This run uses the ASAP7 PDK with modified .lib files. The gates' delay, capacitance and power values were changed, so the results differ from those of the original ASAP7. The other PDK files (.lef, .gds, wire RC) are unchanged.

<file path="src/rtl/packet_deframer_pkg.sv">
// rtl/packet_deframer_pkg.sv - frame constants shared by the deframer and the packeter
package packet_deframer_pkg;

  localparam logic [7:0] DEFAULT_SYNC = 8'hA5;
  localparam int SAMPLE_W     = 12;
  localparam int HDR_TYPE_MSB = 7;
  localparam int HDR_TYPE_LSB = 6;
  localparam int HDR_LEN_MSB  = 5;
  localparam int HDR_LEN_LSB  = 0;

  typedef enum logic [1:0] {
    TYPE_SAMPLES = 2'd0,
    TYPE_PPS     = 2'd1,
    TYPE_RESP    = 2'd2,
    TYPE_INVALID = 2'd3
  } frame_type_t;

  typedef enum logic [1:0] {
    ST_HUNT = 2'd0,
    ST_HDR  = 2'd1,
    ST_PAY  = 2'd2,
    ST_CSUM = 2'd3
  } state_t;

  // Sample payloads must be whole byte triplets; anything else leaves a partial sample.
  function automatic logic samples_len_bad(input logic [5:0] len_m1);
    logic [6:0] len;
    len = {1'b0, len_m1} + 7'd1;
    return (len % 7'd3) != 7'd0;
  endfunction

endpackage

</file>
<file path="src/rtl/packet_deframer_if.sv">
// rtl/packet_deframer_if.sv - byte-in / 12-bit-sample-out ready/valid bundle
interface packet_deframer_if;
  import packet_deframer_pkg::*;

  logic                b_valid;
  logic [7:0]          b_data;
  logic                b_ready;
  logic                s_valid;
  logic [SAMPLE_W-1:0] s_data;
  logic                s_ready;

  modport master (output b_valid, b_data, s_ready, input b_ready, s_valid, s_data);
  modport slave  (input b_valid, b_data, s_ready, output b_ready, s_valid, s_data);
endinterface

</file>
<file path="src/rtl/packet_deframer_unpack.sv">
// rtl/packet_deframer_unpack.sv - unpack8to12: byte triplets to two 12-bit samples
// Single output register; i_clear restarts the triplet and drops any held sample.
module unpack8to12
  import packet_deframer_pkg::*;
(
  input logic              clock,
  input logic              i_clear,
  packet_deframer_if.slave u
);
  logic [1:0]          r_idx;
  logic [7:0]          r_hold;
  logic                r_valid;
  logic [SAMPLE_W-1:0] r_data;
  logic                w_take;

  assign u.b_ready = !r_valid || u.s_ready;
  assign w_take    = u.b_valid && u.b_ready;
  assign u.s_valid = r_valid;
  assign u.s_data  = r_data;

  always_ff @(posedge clock) begin
    if (i_clear) begin
      r_idx   <= 2'd0;
      r_hold  <= 8'd0;
      r_valid <= 1'b0;
      r_data  <= '0;
    end else begin
      if (r_valid && u.s_ready) r_valid <= 1'b0;
      if (w_take) begin
        case (r_idx)
          2'd0: begin
            r_hold <= u.b_data;
            r_idx  <= 2'd1;
          end
          2'd1: begin
            // Keep b1 so its low nibble can head sample B.
            r_data  <= {r_hold, u.b_data[7:4]};
            r_valid <= 1'b1;
            r_hold  <= u.b_data;
            r_idx   <= 2'd2;
          end
          default: begin
            r_data  <= {r_hold[3:0], u.b_data};
            r_valid <= 1'b1;
            r_idx   <= 2'd0;
          end
        endcase
      end
    end
  end
endmodule

</file>
<file path="src/rtl/packet_deframer.sv">
// rtl/packet_deframer.sv - SYNC/header/payload/checksum frame parser with sample and aux outputs
// Define DEFRAMER_CHECKSUM_EN to verify the XOR checksum; otherwise it is consumed and ignored.
module packet_deframer
  import packet_deframer_pkg::*;
#(
  parameter logic [7:0] SYNC  = DEFAULT_SYNC,
  parameter int         CNT_W = 16
) (
  input  logic             clock,
  input  logic             reset,
  input  logic             io_in_valid,
  input  logic [7:0]       io_in_bits,
  output logic             io_in_ready,
  output logic             io_smp_valid,
  output logic [11:0]      io_smp_bits,
  input  logic             io_smp_ready,
  output logic             io_aux_valid,
  output logic [1:0]       io_aux_type,
  output logic [7:0]       io_aux_bits,
  input  logic             io_aux_ready,
  output logic             io_frame_done,
  output logic             io_frame_err,
  output logic [CNT_W-1:0] io_err_count,
  output logic [CNT_W-1:0] io_drop_count
);
  state_t           r_state, w_next;
  frame_type_t      r_type;
  logic [5:0]       r_left;
  logic             r_len_bad;
  logic             r_aux_valid;
  logic [1:0]       r_aux_type;
  logic [7:0]       r_aux_bits;
  logic             r_done, r_err;
  logic [CNT_W-1:0] r_err_cnt, r_drop_cnt;
  logic             w_out_free, w_accept, w_csum_bad, w_frame_end, w_frame_bad, w_hunt_drop;
  frame_type_t      w_hdr_type;

  packet_deframer_if u_unp_if ();

  assign w_hdr_type = frame_type_t'(io_in_bits[HDR_TYPE_MSB:HDR_TYPE_LSB]);
  assign w_accept   = io_in_valid && io_in_ready;

  assign u_unp_if.b_valid = io_in_valid && (r_state == ST_PAY) && (r_type == TYPE_SAMPLES);
  assign u_unp_if.b_data  = io_in_bits;
  assign u_unp_if.s_ready = io_smp_ready;
  assign io_smp_valid     = u_unp_if.s_valid;
  assign io_smp_bits      = u_unp_if.s_data;

  // Nothing can be pending while in HDR, so the header cycle restarts the triplet.
  unpack8to12 u_unpack (
    .clock   (clock),
    .i_clear (reset || (r_state == ST_HDR)),
    .u       (u_unp_if)
  );

  always_ff @(posedge clock) begin
    if (reset) r_state <= ST_HUNT;
    else       r_state <= w_next;
  end

  always_comb begin
    w_next = r_state;
    if (w_accept) begin
      case (r_state)
        ST_HUNT: if (io_in_bits == SYNC) w_next = ST_HDR;
        ST_HDR:  w_next = (w_hdr_type == TYPE_INVALID) ? ST_HUNT : ST_PAY;
        ST_PAY:  if (r_left == 6'd0) w_next = ST_CSUM;
        default: w_next = ST_HUNT;
      endcase
    end
  end

  // CSUM also waits for the output register so frame_done never precedes the last word.
  always_comb begin
    w_out_free  = (r_type == TYPE_SAMPLES) ? u_unp_if.b_ready : (!r_aux_valid || io_aux_ready);
    io_in_ready = 1'b1;
    if ((r_state == ST_PAY) || (r_state == ST_CSUM)) io_in_ready = w_out_free;
  end

  always_ff @(posedge clock) begin
    if (reset) begin
      r_type    <= TYPE_SAMPLES;
      r_left    <= 6'd0;
      r_len_bad <= 1'b0;
    end else if (w_accept && (r_state == ST_HDR)) begin
      r_type    <= w_hdr_type;
      r_left    <= io_in_bits[HDR_LEN_MSB:HDR_LEN_LSB];
      r_len_bad <= (w_hdr_type == TYPE_SAMPLES) &&
                   samples_len_bad(io_in_bits[HDR_LEN_MSB:HDR_LEN_LSB]);
    end else if (w_accept && (r_state == ST_PAY)) begin
      r_left <= r_left - 6'd1;
    end
  end

`ifdef DEFRAMER_CHECKSUM_EN
  logic [7:0] r_csum;
  always_ff @(posedge clock) begin
    if (reset)                                r_csum <= 8'd0;
    else if (w_accept && (r_state == ST_HDR)) r_csum <= io_in_bits;
    else if (w_accept && (r_state == ST_PAY)) r_csum <= r_csum ^ io_in_bits;
  end
  assign w_csum_bad = (io_in_bits != r_csum);
`else
  assign w_csum_bad = 1'b0;
`endif

  assign w_hunt_drop = w_accept && (r_state == ST_HUNT) && (io_in_bits != SYNC);
  assign w_frame_end = w_accept && (((r_state == ST_HDR) && (w_hdr_type == TYPE_INVALID)) ||
                                    (r_state == ST_CSUM));
  assign w_frame_bad = (r_state == ST_HDR) || r_len_bad || w_csum_bad;

  always_ff @(posedge clock) begin
    if (reset) begin
      r_done     <= 1'b0;
      r_err      <= 1'b0;
      r_err_cnt  <= '0;
      r_drop_cnt <= '0;
    end else begin
      r_done <= w_frame_end;
      r_err  <= w_frame_end && w_frame_bad;
      if (w_frame_end && w_frame_bad && (r_err_cnt != '1)) r_err_cnt <= r_err_cnt + CNT_W'(1);
      if (w_hunt_drop && (r_drop_cnt != '1))               r_drop_cnt <= r_drop_cnt + CNT_W'(1);
    end
  end

  always_ff @(posedge clock) begin
    if (reset) begin
      r_aux_valid <= 1'b0;
      r_aux_type  <= 2'd0;
      r_aux_bits  <= 8'd0;
    end else begin
      if (r_aux_valid && io_aux_ready) r_aux_valid <= 1'b0;
      if (w_accept && (r_state == ST_PAY) && (r_type != TYPE_SAMPLES)) begin
        r_aux_valid <= 1'b1;
        r_aux_type  <= r_type;
        r_aux_bits  <= io_in_bits;
      end
    end
  end

  assign io_aux_valid  = r_aux_valid;
  assign io_aux_type   = r_aux_type;
  assign io_aux_bits   = r_aux_bits;
  assign io_frame_done = r_done;
  assign io_frame_err  = r_err;
  assign io_err_count  = r_err_cnt;
  assign io_drop_count = r_drop_cnt;
endmodule
</file>
<file path="config.mk">
export PLATFORM = asap7
export DESIGN_NAME = packet_deframer
export DESIGN_NICKNAME = d
export VERILOG_FILES = /design/src/rtl/packet_deframer_pkg.sv /design/src/rtl/packet_deframer_if.sv /design/src/rtl/packet_deframer_unpack.sv /design/src/rtl/packet_deframer.sv
export SDC_FILE = /design/constraint.sdc
export NUM_CORES = 1
export LEC_CHECK = 0
export BUFFER_PORTS_ARGS = -buffer_cell BUFx4_ASAP7_75t_R
export CAP_MARGIN = 30
export CORE_MARGIN = 1.2
export CORE_UTILIZATION = 25
export CORNER = WC
export CTS_BUF_LIST = BUFx16f_ASAP7_75t_R
export DETAILED_ROUTE_END_ITERATION = 8
export PLACE_DENSITY = 0.42
export SETUP_SLACK_MARGIN = 40.0
export SLEW_MARGIN = 20
export SYNTH_ARGS = -nofsm -noshare
export SYNTH_HDL_FRONTEND = slang
export SYNTH_HIERARCHICAL = 1
export SYNTH_MINIMUM_KEEP_SIZE = 0
export SYNTH_SLANG_ARGS = --single-unit
export WC_NLDM_LIB_FILES = /design/modified/asap7sc7p5t_AO_RVT_SS_nldm_211120.lib /design/modified/asap7sc7p5t_INVBUF_RVT_SS_nldm_220122.lib /design/modified/asap7sc7p5t_OA_RVT_SS_nldm_211120.lib /design/modified/asap7sc7p5t_SIMPLE_RVT_SS_nldm_211120.lib /design/modified/asap7sc7p5t_SEQ_RVT_SS_nldm_220123.lib
</file>
<file path="constraint.sdc">
# times in ps, capacitances in fF
create_clock -name clock -period 580 [get_ports clock]
set_input_delay 87 -clock clock [delete_from_list [all_inputs] [get_ports clock]]
set_output_delay 87 -clock clock [all_outputs]
set_load 0.5 [all_outputs]
</file>
<file path="asap7_excerpts/config.mk">
# Some lines of asap7/config.mk
# The design's config.mk overrides what is set with ?=.
export DONT_USE_CELLS          = *x1p*_ASAP7* *xp*_ASAP7*
export DONT_USE_CELLS          += SDF* ICG*
export IO_PLACER_H             ?= M4
export IO_PLACER_V             ?= M5
export PLACE_DENSITY ?= 0.60
export MIN_ROUTING_LAYER       ?= M2
export MIN_CLK_ROUTING_LAYER   ?= M4
export MAX_ROUTING_LAYER       ?= M7
</file>
<file path="asap7_excerpts/tech.lef">
# Some lines of asap7/lef/asap7_tech_1x_201209.lef
LAYER M1
  TYPE ROUTING ;
  DIRECTION VERTICAL ;
  PITCH 0.036 ;
  WIDTH 0.018 ;
END M1
LAYER M2
  TYPE ROUTING ;
  DIRECTION HORIZONTAL ;
  WIDTH 0.018 ;
  PITCH 0.045 0.036 ;
END M2
LAYER M3
  TYPE ROUTING ;
  DIRECTION VERTICAL ;
  PITCH 0.036 ;
  WIDTH 0.018 ;
END M3
LAYER M4
  TYPE ROUTING ;
  DIRECTION HORIZONTAL ;
  PITCH 0.048 ;
  WIDTH 0.024 ;
END M4
LAYER M5
  TYPE ROUTING ;
  DIRECTION VERTICAL ;
  PITCH 0.048 ;
  WIDTH 0.024 ;
END M5
LAYER M6
  TYPE ROUTING ;
  DIRECTION HORIZONTAL ;
  PITCH 0.064 ;
  WIDTH 0.032 ;
END M6
LAYER M7
  TYPE ROUTING ;
  DIRECTION VERTICAL ;
  PITCH 0.064 ;
  WIDTH 0.032 ;
  TYPE ROUTING ;
  DIRECTION VERTICAL ;
END M7
# Some lines of asap7/lef/asap7sc7p5t_28_R_1x_220121a.lef
SITE asap7sc7p5t
  CLASS CORE ;
  SIZE 0.054 BY 0.270 ;
END asap7sc7p5t
</file>
<file path="asap7_excerpts/setRC.tcl">
# Some lines of asap7/setRC.tcl
# kohm/um and fF/um, for estimates until the routed wires are extracted.
set_layer_rc -layer M2 -resistance 4.62311E-02 -capacitance 1.84542E-01
set_layer_rc -layer M3 -resistance 3.63251E-02 -capacitance 1.53955E-01
set_layer_rc -layer M4 -resistance 2.03083E-02 -capacitance 1.89434E-01
set_layer_rc -layer M5 -resistance 1.93005E-02 -capacitance 1.71593E-01
set_layer_rc -layer M6 -resistance 1.18619E-02 -capacitance 1.76146E-01
set_layer_rc -layer M7 -resistance 1.25311E-02 -capacitance 1.47030E-01
set_wire_rc -signal -resistance 3.23151E-02 -capacitance 1.73323E-01
set_wire_rc -clock -resistance 5.13971E-02 -capacitance 1.44549E-01
</file>
<file path="asap7_excerpts/modified/cells.lib">
/* modified .lib: these are not the original PDK's values */
/* An excerpt, not the whole library; the values are the modified ones that the flow read. Cells:
   for some kinds of gate, the type with the most instances after synthesis. Some cells of the worst
   setup path after layout are included. Some of that path's arcs have their delay table, with only
   the index points near the path's slews and loads. Further tables are examples, with their first
   few index points only. Units and nominal conditions, the same in each file, are given once. Other
   cells, attributes and tables are omitted. */
/* /design/modified/asap7sc7p5t_AO_RVT_SS_nldm_211120.lib (modified) */
library (asap7sc7p5t_AO_RVT_SS_nldm_211120) {
  delay_model : table_lookup;
  capacitive_load_unit (1,ff);
  leakage_power_unit : "1pW";
  time_unit : "1ps";
  voltage_unit : "1V";
  input_threshold_pct_fall : 50;
  input_threshold_pct_rise : 50;
  nom_voltage : 0.63;
  output_threshold_pct_fall : 50;
  output_threshold_pct_rise : 50;
  slew_lower_threshold_pct_fall : 10;
  slew_lower_threshold_pct_rise : 10;
  slew_upper_threshold_pct_fall : 90;
  slew_upper_threshold_pct_rise : 90;
  lu_table_template (delay_template_7x7_x1) {
    variable_1 : input_net_transition;
    variable_2 : total_output_net_capacitance;
  }
  cell (AO21x1_ASAP7_75t_R) {
    area : 0.08748;
    leakage_power () {
      value : 845.652;
    }
    pin (Y) {
      direction : output;
      function : "(A1 * A2) + (B)";
    }
    pin (A1) {
      direction : input;
      capacitance : 0.38588;
    }
    pin (A2) {
      direction : input;
      capacitance : 0.396189;
    }
    pin (B) {
      direction : input;
      capacitance : 0.396856;
    }
  }
  cell (AOI211x1_ASAP7_75t_R) {
    area : 0.17496;
    pin (Y) {
      direction : output;
      function : "(!A1 * !B * !C) + (!A2 * !B * !C)";
      timing () {
        related_pin : "A2";
        timing_sense : negative_unate;
        timing_type : combinational;
        cell_fall (delay_template_7x7_x1) {
          index_1 ("20, 40, 80, 160");
          index_2 ("1.44, 2.88");
          values ( \
            "41.917, 58.6727", \
            "50.9658, 67.7262", \
            "67.6011, 86.268", \
            "91.7693, 116.564" \
          );
        }
      }
    }
    pin (A1) {
      direction : input;
      capacitance : 0.570548;
    }
    pin (A2) {
      direction : input;
      capacitance : 0.632146;
    }
    pin (B) {
      direction : input;
      capacitance : 0.615087;
    }
    pin (C) {
      direction : input;
      capacitance : 0.678307;
    }
  }
}
/* /design/modified/asap7sc7p5t_INVBUF_RVT_SS_nldm_220122.lib (modified) */
library (asap7sc7p5t_INVBUF_RVT_SS_nldm_211120) {
  lu_table_template (delay_template_7x7_x1) {
    variable_1 : input_net_transition;
    variable_2 : total_output_net_capacitance;
  }
  power_lut_template (power_template_7x7_x1) {
    variable_1 : input_transition_time;
    variable_2 : total_output_net_capacitance;
  }
  cell (BUFx2_ASAP7_75t_R) {
    area : 0.0729;
    leakage_power () {
      value : 1584.16;
    }
    pin (Y) {
      direction : output;
      function : "A";
      internal_power () {
        related_pin : "A";
        rise_power (power_template_7x7_x1) {
          index_1 ("5, 10, 20");
          index_2 ("1.44, 2.88");
          values ( \
            "0.127349, 0.133149", \
            "0.125588, 0.131194", \
            "0.121715, 0.126465" \
          );
        }
      }
    }
    pin (A) {
      direction : input;
      capacitance : 0.390005;
    }
  }
  cell (BUFx6f_ASAP7_75t_R) {
    area : 0.1458;
    pin (Y) {
      direction : output;
      function : "A";
      timing () {
        related_pin : "A";
        timing_sense : positive_unate;
        timing_type : combinational;
        cell_rise (delay_template_7x7_x1) {
          index_1 ("160, 320");
          index_2 ("2.88, 5.76, 11.52");
          values ( \
            "54.5013, 58.7054, 65.6982", \
            "71.552, 76.5886, 84.1126" \
          );
        }
      }
    }
    pin (A) {
      direction : input;
      capacitance : 0.861815;
    }
  }
  cell (INVx1_ASAP7_75t_R) {
    area : 0.04374;
    leakage_power () {
      value : 325.293;
    }
    pin (Y) {
      direction : output;
      function : "!A";
      timing () {
        related_pin : "A";
        timing_sense : negative_unate;
        timing_type : combinational;
        cell_rise (delay_template_7x7_x1) {
          index_1 ("5, 10, 20");
          index_2 ("0.72, 1.44");
          values ( \
            "13.513, 19.8877", \
            "15.9195, 22.3381", \
            "20.6856, 27.2392" \
          );
        }
      }
      internal_power () {
        related_pin : "A";
        rise_power (power_template_7x7_x1) {
          index_1 ("5, 10, 20");
          index_2 ("0.72, 1.44, 2.88");
          values ( \
            "0.0671149, 0.068151, 0.0688875", \
            "0.0651963, 0.0666731, 0.0675413", \
            "0.062998, 0.064019, 0.065107" \
          );
        }
      }
    }
    pin (A) {
      direction : input;
      capacitance : 0.486163;
    }
  }
}
/* /design/modified/asap7sc7p5t_OA_RVT_SS_nldm_211120.lib (modified) */
library (asap7sc7p5t_OA_RVT_SS_nldm_211120) {
  lu_table_template (delay_template_7x7_x1) {
    variable_1 : input_net_transition;
    variable_2 : total_output_net_capacitance;
  }
  cell (OA211x2_ASAP7_75t_R) {
    area : 0.11664;
    leakage_power () {
      value : 1099.91;
    }
    pin (Y) {
      direction : output;
      function : "(A1 * B * C) + (A2 * B * C)";
      timing () {
        related_pin : "A1";
        timing_sense : positive_unate;
        timing_type : combinational;
        cell_rise (delay_template_7x7_x1) {
          index_1 ("5, 10, 20");
          index_2 ("1.44, 2.88, 5.76");
          values ( \
            "39.3473, 46.1327, 57.4911", \
            "40.7903, 47.5591, 58.9312", \
            "43.87, 50.6586, 62.0108" \
          );
        }
      }
    }
    pin (A1) {
      direction : input;
      capacitance : 0.461568;
    }
    pin (A2) {
      direction : input;
      capacitance : 0.491031;
    }
    pin (B) {
      direction : input;
      capacitance : 0.372241;
    }
    pin (C) {
      direction : input;
      capacitance : 0.382659;
    }
  }
}
/* /design/modified/asap7sc7p5t_SIMPLE_RVT_SS_nldm_211120.lib (modified) */
library (asap7sc7p5t_SIMPLE_RVT_SS_nldm_211120) {
  lu_table_template (delay_template_7x7_x1) {
    variable_1 : input_net_transition;
    variable_2 : total_output_net_capacitance;
  }
  cell (AND3x1_ASAP7_75t_R) {
    area : 0.08748;
    leakage_power () {
      value : 1010.23;
    }
    pin (Y) {
      direction : output;
      function : "(A * B * C)";
    }
    pin (A) {
      direction : input;
      capacitance : 0.406014;
    }
    pin (B) {
      direction : input;
      capacitance : 0.378238;
    }
    pin (C) {
      direction : input;
      capacitance : 0.377654;
    }
  }
  cell (AND5x1_ASAP7_75t_R) {
    area : 0.11664;
    pin (Y) {
      direction : output;
      function : "(A * B * C * D * E)";
      timing () {
        related_pin : "C";
        timing_sense : positive_unate;
        timing_type : combinational;
        cell_rise (delay_template_7x7_x1) {
          index_1 ("10, 20, 40, 80");
          index_2 ("5.76, 11.52, 23.04");
          values ( \
            "75.2712, 106.617, 167.972", \
            "77.0768, 108.427, 169.782", \
            "80.3309, 111.677, 173.029", \
            "86.4437, 117.792, 179.167" \
          );
        }
      }
    }
    pin (A) {
      direction : input;
      capacitance : 0.355958;
    }
    pin (B) {
      direction : input;
      capacitance : 0.320484;
    }
    pin (C) {
      direction : input;
      capacitance : 0.319504;
    }
    pin (D) {
      direction : input;
      capacitance : 0.319291;
    }
    pin (E) {
      direction : input;
      capacitance : 0.347426;
    }
  }
  cell (NAND2x1_ASAP7_75t_R) {
    area : 0.08748;
    leakage_power () {
      value : 611.94;
    }
    pin (Y) {
      direction : output;
      function : "(!A) + (!B)";
      timing () {
        related_pin : "A";
        timing_sense : negative_unate;
        timing_type : combinational;
        cell_rise (delay_template_7x7_x1) {
          index_1 ("5, 10, 20");
          index_2 ("0.72, 1.44");
          values ( \
            "12.2279, 16.1052", \
            "13.5711, 17.4817", \
            "16.461, 20.3478" \
          );
        }
      }
    }
    pin (A) {
      direction : input;
      capacitance : 0.971144;
    }
    pin (B) {
      direction : input;
      capacitance : 0.970666;
    }
  }
  cell (NOR2x1_ASAP7_75t_R) {
    area : 0.08748;
    leakage_power () {
      value : 1190.23;
    }
    pin (Y) {
      direction : output;
      function : "(!A * !B)";
      timing () {
        related_pin : "A";
        timing_sense : negative_unate;
        timing_type : combinational;
        cell_rise (delay_template_7x7_x1) {
          index_1 ("5, 10, 20");
          index_2 ("0.72, 1.44, 2.88");
          values ( \
            "11.4347, 15.2477, 22.7907", \
            "12.773, 16.6143, 24.1883", \
            "15.0898, 18.9599, 26.5799" \
          );
        }
      }
    }
    pin (A) {
      direction : input;
      capacitance : 1.02482;
    }
    pin (B) {
      direction : input;
      capacitance : 1.04166;
    }
  }
  cell (OR3x1_ASAP7_75t_R) {
    area : 0.08748;
    leakage_power () {
      value : 660.957;
    }
    pin (Y) {
      direction : output;
      function : "(A) + (B) + (C)";
      timing () {
        related_pin : "A";
        timing_sense : positive_unate;
        timing_type : combinational;
        cell_rise (delay_template_7x7_x1) {
          index_1 ("5, 10, 20");
          index_2 ("0.72, 1.44, 2.88");
          values ( \
            "17.5182, 21.9562, 30.4603", \
            "19.1064, 23.5662, 32.1104", \
            "22.2735, 26.7097, 35.1568" \
          );
        }
      }
    }
    pin (A) {
      direction : input;
      capacitance : 0.42836;
    }
    pin (B) {
      direction : input;
      capacitance : 0.398504;
    }
    pin (C) {
      direction : input;
      capacitance : 0.398911;
    }
  }
  cell (XNOR2x2_ASAP7_75t_R) {
    area : 0.16038;
    leakage_power () {
      value : 2295.97;
    }
    pin (Y) {
      direction : output;
      function : "(A * B) + (!A * !B)";
      timing () {
        related_pin : "A";
        timing_sense : positive_unate;
        timing_type : combinational;
        when : "B";
        cell_rise (delay_template_7x7_x1) {
          index_1 ("5, 10");
          index_2 ("1.44, 2.88, 5.76");
          values ( \
            "38.3488, 45.4261, 57.6544", \
            "39.9403, 47.0201, 59.2496" \
          );
        }
      }
    }
    pin (A) {
      direction : input;
      capacitance : 0.748819;
    }
    pin (B) {
      direction : input;
      capacitance : 0.712797;
    }
  }
}
/* /design/modified/asap7sc7p5t_SEQ_RVT_SS_nldm_220123.lib (modified) */
library (asap7sc7p5t_SEQ_RVT_SS_nldm_220123) {
  lu_table_template (delay_template_7x7) {
    variable_1 : input_net_transition;
    variable_2 : total_output_net_capacitance;
  }
  power_lut_template (passive_power_template_7x1) {
    variable_1 : input_transition_time;
  }
  cell (DFFHQNx1_ASAP7_75t_R) {
    area : 0.2916;
    leakage_power () {
      value : 2707.49;
    }
    pin (QN) {
      direction : output;
      function : "IQN";
      timing () {
        related_pin : "CLK";
        timing_sense : non_unate;
        timing_type : rising_edge;
        cell_rise (delay_template_7x7) {
          index_1 ("10, 20");
          index_2 ("1.44, 2.88");
          values ( \
            "77.5531, 89.946", \
            "81.1917, 93.5798" \
          );
        }
      }
    }
    pin (CLK) {
      direction : input;
      capacitance : 0.433239;
      internal_power () {
        when : "(!D * !QN)";
        fall_power (passive_power_template_7x1) {
          index_1 ("5, 10, 20");
          values ( \
            "0.455815, 0.453691, 0.449553" \
          );
        }
      }
    }
    pin (D) {
      direction : input;
      capacitance : 0.508984;
    }
    ff (IQN,IQNN) {
      clocked_on : "CLK";
      next_state : "!D";
    }
  }
}
</file>
Results with the modified .lib:
; ---- After elaboration in Yosys (flattened, before gate mapping)
; Index checks and enable logic that the tools add are counted.
[word_totals]
register_bits = 79
input_bits = 13
output_inout_bits = 59
wordCells = 85
[classes]
addsub = 4
div = 1
n_eq_ne = 11
n_mux = 15
n_bitwise = 1
n_reduce_logical = 38
[op_table]
columns = operator, count
row1 = $add A16 B1 Y16 const B, 2
row2 = $ne A16 B16 Y1 const B, 2
row3 = $pmux W12 S2, 1
row4 = $logic_and A1 B1 Y1, 17
row5 = $mux W6, 2
row6 = $eq A8 B8 Y1 const B, 1
row7 = $logic_not A2 Y1, 4
row8 = $ne A8 B8 Y1 const B, 1
row9 = $add A6 B1 Y7 const B, 1
row10 = $mod A7 B2 Y7 const B, 1
row11 = $mux W1, 7
row12 = $reduce_bool A7 Y1, 1
row13 = $eq A2 B2 Y1 const B, 3
row14 = $logic_not A6 Y1, 1
row15 = $logic_or A1 B1 Y1, 6
row16 = $mux W2, 3
row17 = $pmux W2 S3, 1
row18 = $reduce_bool A2 Y1, 3
row19 = $sub A6 B1 Y6 const B, 1
row20 = $eq A2 B1 Y1 const B, 2
row21 = $ne A2 B2 Y1 const B, 2
row22 = $pmux W2 S2, 1
row23 = $reduce_and A2 Y1, 2
row24 = $reduce_and A3 Y1, 1
row25 = other kinds (3), 4

; ---- Depth between registers and ports, before layout
[logic_depth]
ltp_word = 8
depth_mapped = 11
mapped_depth_nobuf = 7

; ---- Modules after synthesis
; Netlist, hierarchy kept.
[modules_own_cells]
columns = mod, n_inst, cells_each, area_each_um2, seq_area_each_um2
row1 = packet_deframer, 1, 435, 51.234, 16.330
row2 = unpack8to12, 1, 123, 16.723, 6.707

; ---- Worst setup path before layout
; No wires, ideal clock.
[synth_path]
kind = in2reg
start = input io_smp_ready
end = register r_aux_bits[6] (netlist: io_aux_bits[6])
setup_ps = 26.5
t_arrival_ps = 411.7
t_required_ps = 553.5
path_slack_ps = 141.7
cell_stages = 11
path_buffers = 5
path_cell_list = OR2x2 > BUFx2 > INVx1 > AO21x1 > BUFx6f > OR3x1 > BUFx6f > BUFx12f > NAND2x1 > OA211x2 > BUFx6f
[synth_between]
elab_chain_cells = 6
[synth_lines]
columns = element, line
row1 = start: declaration, packet_deframer.sv:16  ; input logic io_smp_ready,
row2 = $logic_or A1 B1 Y1, packet_deframer_unpack.sv:16  ; assign u.b_ready = !r_valid || u.s_ready;
row3 = via u_unp_if.b_ready, packet_deframer_if.sv:7  ; logic b_ready;
row4 = $mux W1, packet_deframer.sv:75  ; w_out_free = (r_type == TYPE_SAMPLES) ? u_unp_if.b_ready : (!r_aux_valid || io_aux_ready);
row5 = $mux W1, packet_deframer.sv:77  ; if ((r_state == ST_PAY) || (r_state == ST_CSUM)) io_in_ready = w_out_free;
row6 = $logic_and A1 B1 Y1, packet_deframer.sv:41  ; assign w_accept = io_in_valid && io_in_ready;
row7 = $logic_and A1 B1 Y1 (2 in a row), packet_deframer.sv:133  ; if (w_accept && (r_state == ST_PAY) && (r_type != TYPE_SAMPLES)) begin
row8 = end signal: assignment, packet_deframer.sv:136  ; r_aux_bits <= io_in_bits;
row9 = end: declaration, packet_deframer.sv:32  ; logic [7:0] r_aux_bits;
; The timed path passes the listed nets, and every way through them passes these cells.
; A chain may end at the register's enable or synchronous reset.

; ---- Final worst setup path
[layout_path]
start = register r_type[0]
end = register r_err_cnt[5] (netlist: io_err_count[5])
[layout_between]
elab_chain_cells = 7
[layout_lines]
columns = element, line
row1 = start: declaration, packet_deframer.sv:27  ; frame_type_t r_type;
row2 = start signal: assignment, packet_deframer.sv:86  ; r_type <= w_hdr_type;
row3 = $logic_not A2 Y1, packet_deframer.sv:75
row4 = $mux W1, packet_deframer.sv:75
row5 = $mux W1, packet_deframer.sv:77
row6 = $logic_and A1 B1 Y1, packet_deframer.sv:41
row7 = $logic_and A1 B1 Y1, packet_deframer.sv:108  ; assign w_frame_end = w_accept && (((r_state == ST_HDR) && (w_hdr_type == TYPE_INVALID)) ||
row8 = $logic_and A1 B1 Y1 (2 in a row), packet_deframer.sv:121  ; if (w_frame_end && w_frame_bad && (r_err_cnt != '1)) r_err_cnt <= r_err_cnt + CNT_W'(1);
row9 = end signal: assignment, packet_deframer.sv:121
row10 = end: declaration, packet_deframer.sv:34  ; logic [CNT_W-1:0] r_err_cnt, r_drop_cnt;
; Every way passes these cells.

; ---- Use of the excerpt's cells after synthesis
[synth_cells_by_type]
columns = cell, count, area_um2
row1 = INVx1, 80, 3.499
row2 = DFFHQNx1, 79, 23.036
row3 = BUFx2, 54, 3.937
row4 = NAND2x1, 38, 3.324
row5 = AND3x1, 34, 2.974
row6 = AO21x1, 34, 2.974
row7 = OA211x2, 27, 3.149
row8 = OR3x1, 25, 2.187
row9 = NOR2x1, 22, 1.925
row10 = BUFx6f, 13, 1.895
row11 = AOI211x1, 6, 1.050
row12 = AND5x1, 6, 0.700
row13 = XNOR2x2, 1, 0.160
row14 = other types (24), 139, 17.146
row15 = all cells, 558, 67.957

; ---- Worst setup path after layout, arc by arc
; Extracted parasitics: loads include the wires, and delays are computed at the effective capacitance, not at the whole load.
[layout_path_start]
kind = reg2reg
launch_clock_arrival_ps = 61.3
[layout_path_arcs]
columns = cell, pins, edges, input_wire_delay_ps, input_transition_ps, output_load_fF, cell_delay_ps
row1 = DFFHQNx1, CLK to QN, rise to rise, 0.0, 15.9, 2.71, 90.5
row2 = AOI211x1, A2 to Y, rise to fall, 0.2, 56.3, 1.96, 64.1
row3 = AO211x2, B to Y, fall to fall, 0.2, 77.0, 1.93, 67.6
row4 = AOI21x1, A1 to Y, fall to rise, 0.1, 28.5, 7.95, 87.0
row5 = BUFx6f, A to Y, rise to rise, 1.1, 165.2, 7.74, 61.3
row6 = AND5x1, C to Y, rise to rise, 1.5, 30.0, 0.59, 50.6
row7 = AO21x1, B to Y, rise to rise, 0.1, 19.9, 0.67, 32.3
[layout_path_end]
t_arrival_ps = 517.7
t_required_ps = 620.0
path_slack_ps = 102.2

Results with the modified .lib:
==> out/qor.csv <==
stage,metric,value,unit
grt,vias in the first global route,4498,
layout,Final nets,578,
timing,Setup-failing EPs final,0,
cts,deepest clock path buffer count,2,
critical_path,CP endpoint kind,register,
layout,Final Util,0.286,
synth,Cells after Synth,558,
layout,Filler cells,1181,
hold_path,worst hold-check path type,reg -> reg,
critical_path,critical-path cell list,AOI211x1 -> AO211x2 -> AOI21x1 -> BUFx6f -> AND5x1 -> AO21x1,
critical_path,CP max stage delay,91,ps
cts,Setup Buffers After CTS,0,
critical_path,CP startpoint,r_type[0],
critical_path,CP max-delay cell,DFFHQNx1,
layout,final instance area,76.0,um^2
grt,largest net degree at the start of global routing,38,
critical_path,worst path arrival time,518,ps
critical_path,"Max FO, Critical Path",11,
timing,Slew Limit Headroom,0.469,
detailed_routing,router iterations before antenna repair,4,
synth,Mean Syn Cell Area,0.122,um^2
cts,post-cts gate resize count,0,
grt,global-route wire length before repair,2.32,mm
timing,Slew @ Worst Pin,170,ps
status,status,completed,
layout,share of cells above drive strength 1,0.288,
placed_design,area post-placement,71.7,um^2
cts,CTS tree,built,
detailed_routing,via count,4694,
placed_design,port buffer count,71,
cts,clk root buf,BUFx16f,
timing,Fin Clk Skew,3.92,ps
synth,Unique masters post-synth,37,
floorplanning,Chip Width,18.9,um
run,max-cap viol count,0,
synth,Area contributors post-synth,"DFFHQNx1 34%, BUFx2 5.8%, INVx1 5.1%",
synth,#FFs+latches synth,79,
floorplanning,IO Pins,72,
layout,area grow syn2layout,11.8,%
placed_design,post-DP HPWL,1.08,mm
floorplanning,Starting Density,0.256,
placed_design,GPL Wtd Cong,0.529,
grt,gr ovfl total,0,
synth,Post-Syn Area,68.0,um^2
floorplanning,row cnt,60,
synth,Post-synth top flop,DFFHQNx1,
synth,post-synth top area share,0.339,
cts,CTS Hold Bufs,0,
synth,Synth Warn #,33,
synth,register area share after synthesis,0.339,
cts,H-tree depth,3,
timing,Max Slew Vio Count,0,
floorplanning,core footprint,266,um^2
synth,Synth async-reset ratio,0,
detailed_routing,post-DR wirelength/cell,2.13,um
timing,"Hold Vio Cnt, Final",0,
cts,clock slew at reported path FFs,17,ps
timing,final period utilization,0.824,
detailed_routing,DRC,0,
floorplanning,die height,18.9,um
grt,All-Layer GR Usage,0.0501,
detailed_routing,post-route ant nets,0,
cts,TritonCTS Buffers,9,
detailed_routing,final wirelength,1.47,mm
timing,fmax,2.09,GHz
timing,RSZ-0062 raised after global routing,no,
critical_path,"setup slack, reg-to-reg",102,ps
layout,most frequent cells in the layout,"79 x INVx1, 79 x DFFHQNx1, 71 x BUFx4, 38 x NAND2x1",
layout,diodes inserted,0,
floorplanning,die area,357,um^2
synth,post-synth top area cell,DFFHQNx1,
critical_path,crit path launch type,register,
critical_path,Worst Setup Path Type,reg -> reg,
detailed_routing,drt first-iter violations,125,
cts,worst skew pair latency,61,ps
timing,post-route setup TNS,0,ps
cts,clock sinks,79,
critical_path,R2R Path Start,r_type[0],
pwr,Pleak,782,nW
critical_path,Worst EP required,620,ps
pwr,P per Cell Area,3920,nW/um^2
synth,Mapped Nets,571,
detailed_routing,via/cell ratio,6.80,
pwr,peak supply drop,1.51,mV
pwr,"Power, Total",0.298,mW
hold_path,min-delay src,u_unpack/u.s_data[11],
timing,"Min Clock Period, post-route",478,ps
[stage by stage]
stage	setup WS [ps]	std cells	hold slack [ps]
after CTS	98.6	690	74.9
after global routing	80.0	690	75.4
final	102	690	76.3
after global placement	96.8	674	76.4
after floorplan	142	558	73.6
after detailed placement	86.0	674	76.3
[synthesized netlist by cell type, types with 4 or more instances]
cell,count
OR4x1,19
AND5x1,6
AND2x2,8
OR3x1,25
AND3x1,34
NOR2x1,22
BUFx2,54
AO21x1,34
NAND2x1,38
INVx1,80
OAI22x1,12
AND4x1,12
BUFx12f,4
OAI21x1,7
AO31x2,7
BUFx6f,13
AOI21x1,17
OR5x1,6
OA211x2,27
DFFHQNx1,79
AOI211x1,6
BUFx3,7
AO32x1,4
OR2x2,7
OA21x2,15
[critical path: cells and delay by family (launching register included)]
kind | cells | cell delay, ps
flops | 1 | 91
buf+inv | 1 | 61
simple gates | 1 | 51
compound gates | 4 | 251
[kinds of logic (layout without fill, tap and decap cells)]
family	after synthesis	in the layout	share of synthesized area
XOR/XNOR	2	2	0.00472
buffers and inverters	162	174	0.168
flip-flops	79	79	0.339
AO/OA/AOI/OAI	135	135	0.242
AND/OR/NAND/NOR	180	180	0.247
[registers in the layout, indices dropped and copies added (netlist names)]
name	count
r_len_bad	1
u_unpack/u.s_data	12
r_state	2
io_aux_type	2
r_type	2
io_err_count	16
io_aux_valid	1
io_frame_err	1
u_unpack/u.s_valid	1
io_aux_bits	8
r_left	6
u_unpack/r_idx	2
io_frame_done	1
u_unpack/r_hold	8
io_drop_count	16
[final timing paths]
path                           end  cells past startpoint
max reg2reg        io_err_count[5]                      6
max                io_err_count[5]                      6
min          u_unpack/u.s_data[11]                      1
min reg2reg  u_unpack/u.s_data[11]                      1
[where the power goes]
part           internal [mW]  leakage (nW)  switching, mW  total [mW]
clock                 0.0974          69.2         0.0552       0.153
combinational        0.00554           542        0.00850      0.0146
sequential             0.130           170       0.000306       0.130
total                  0.233           782         0.0640       0.298
[final cells by class]
cell class | count | area, um^2 | area share
Multi-Input combinational cell | 317 | 33.5 | 0.441
Sequential cell | 79 | 23.0 | 0.303
Timing Repair Buffer | 77 | 8.12 | 0.107
Inverter | 81 | 3.57 | 0.0470
Clock buffer | 11 | 3.53 | 0.0464
Tap cell | 120 | 3.50 | 0.0460
Clock inverter | 5 | 0.714 | 0.00940
[layer usage]
layer / global-route usage / wire, um / share of wire
M5: 0.0134 / 40 / 0.027
M4: 0.0188 / 114 / 0.078
M6: 0 / 0 / 0
M7: 0 / 0 / 0
M3: 0.0912 / 659 / 0.45
M2: 0.122 / 656 / 0.45
Note: power is estimated with default switching activity, not from simulation.
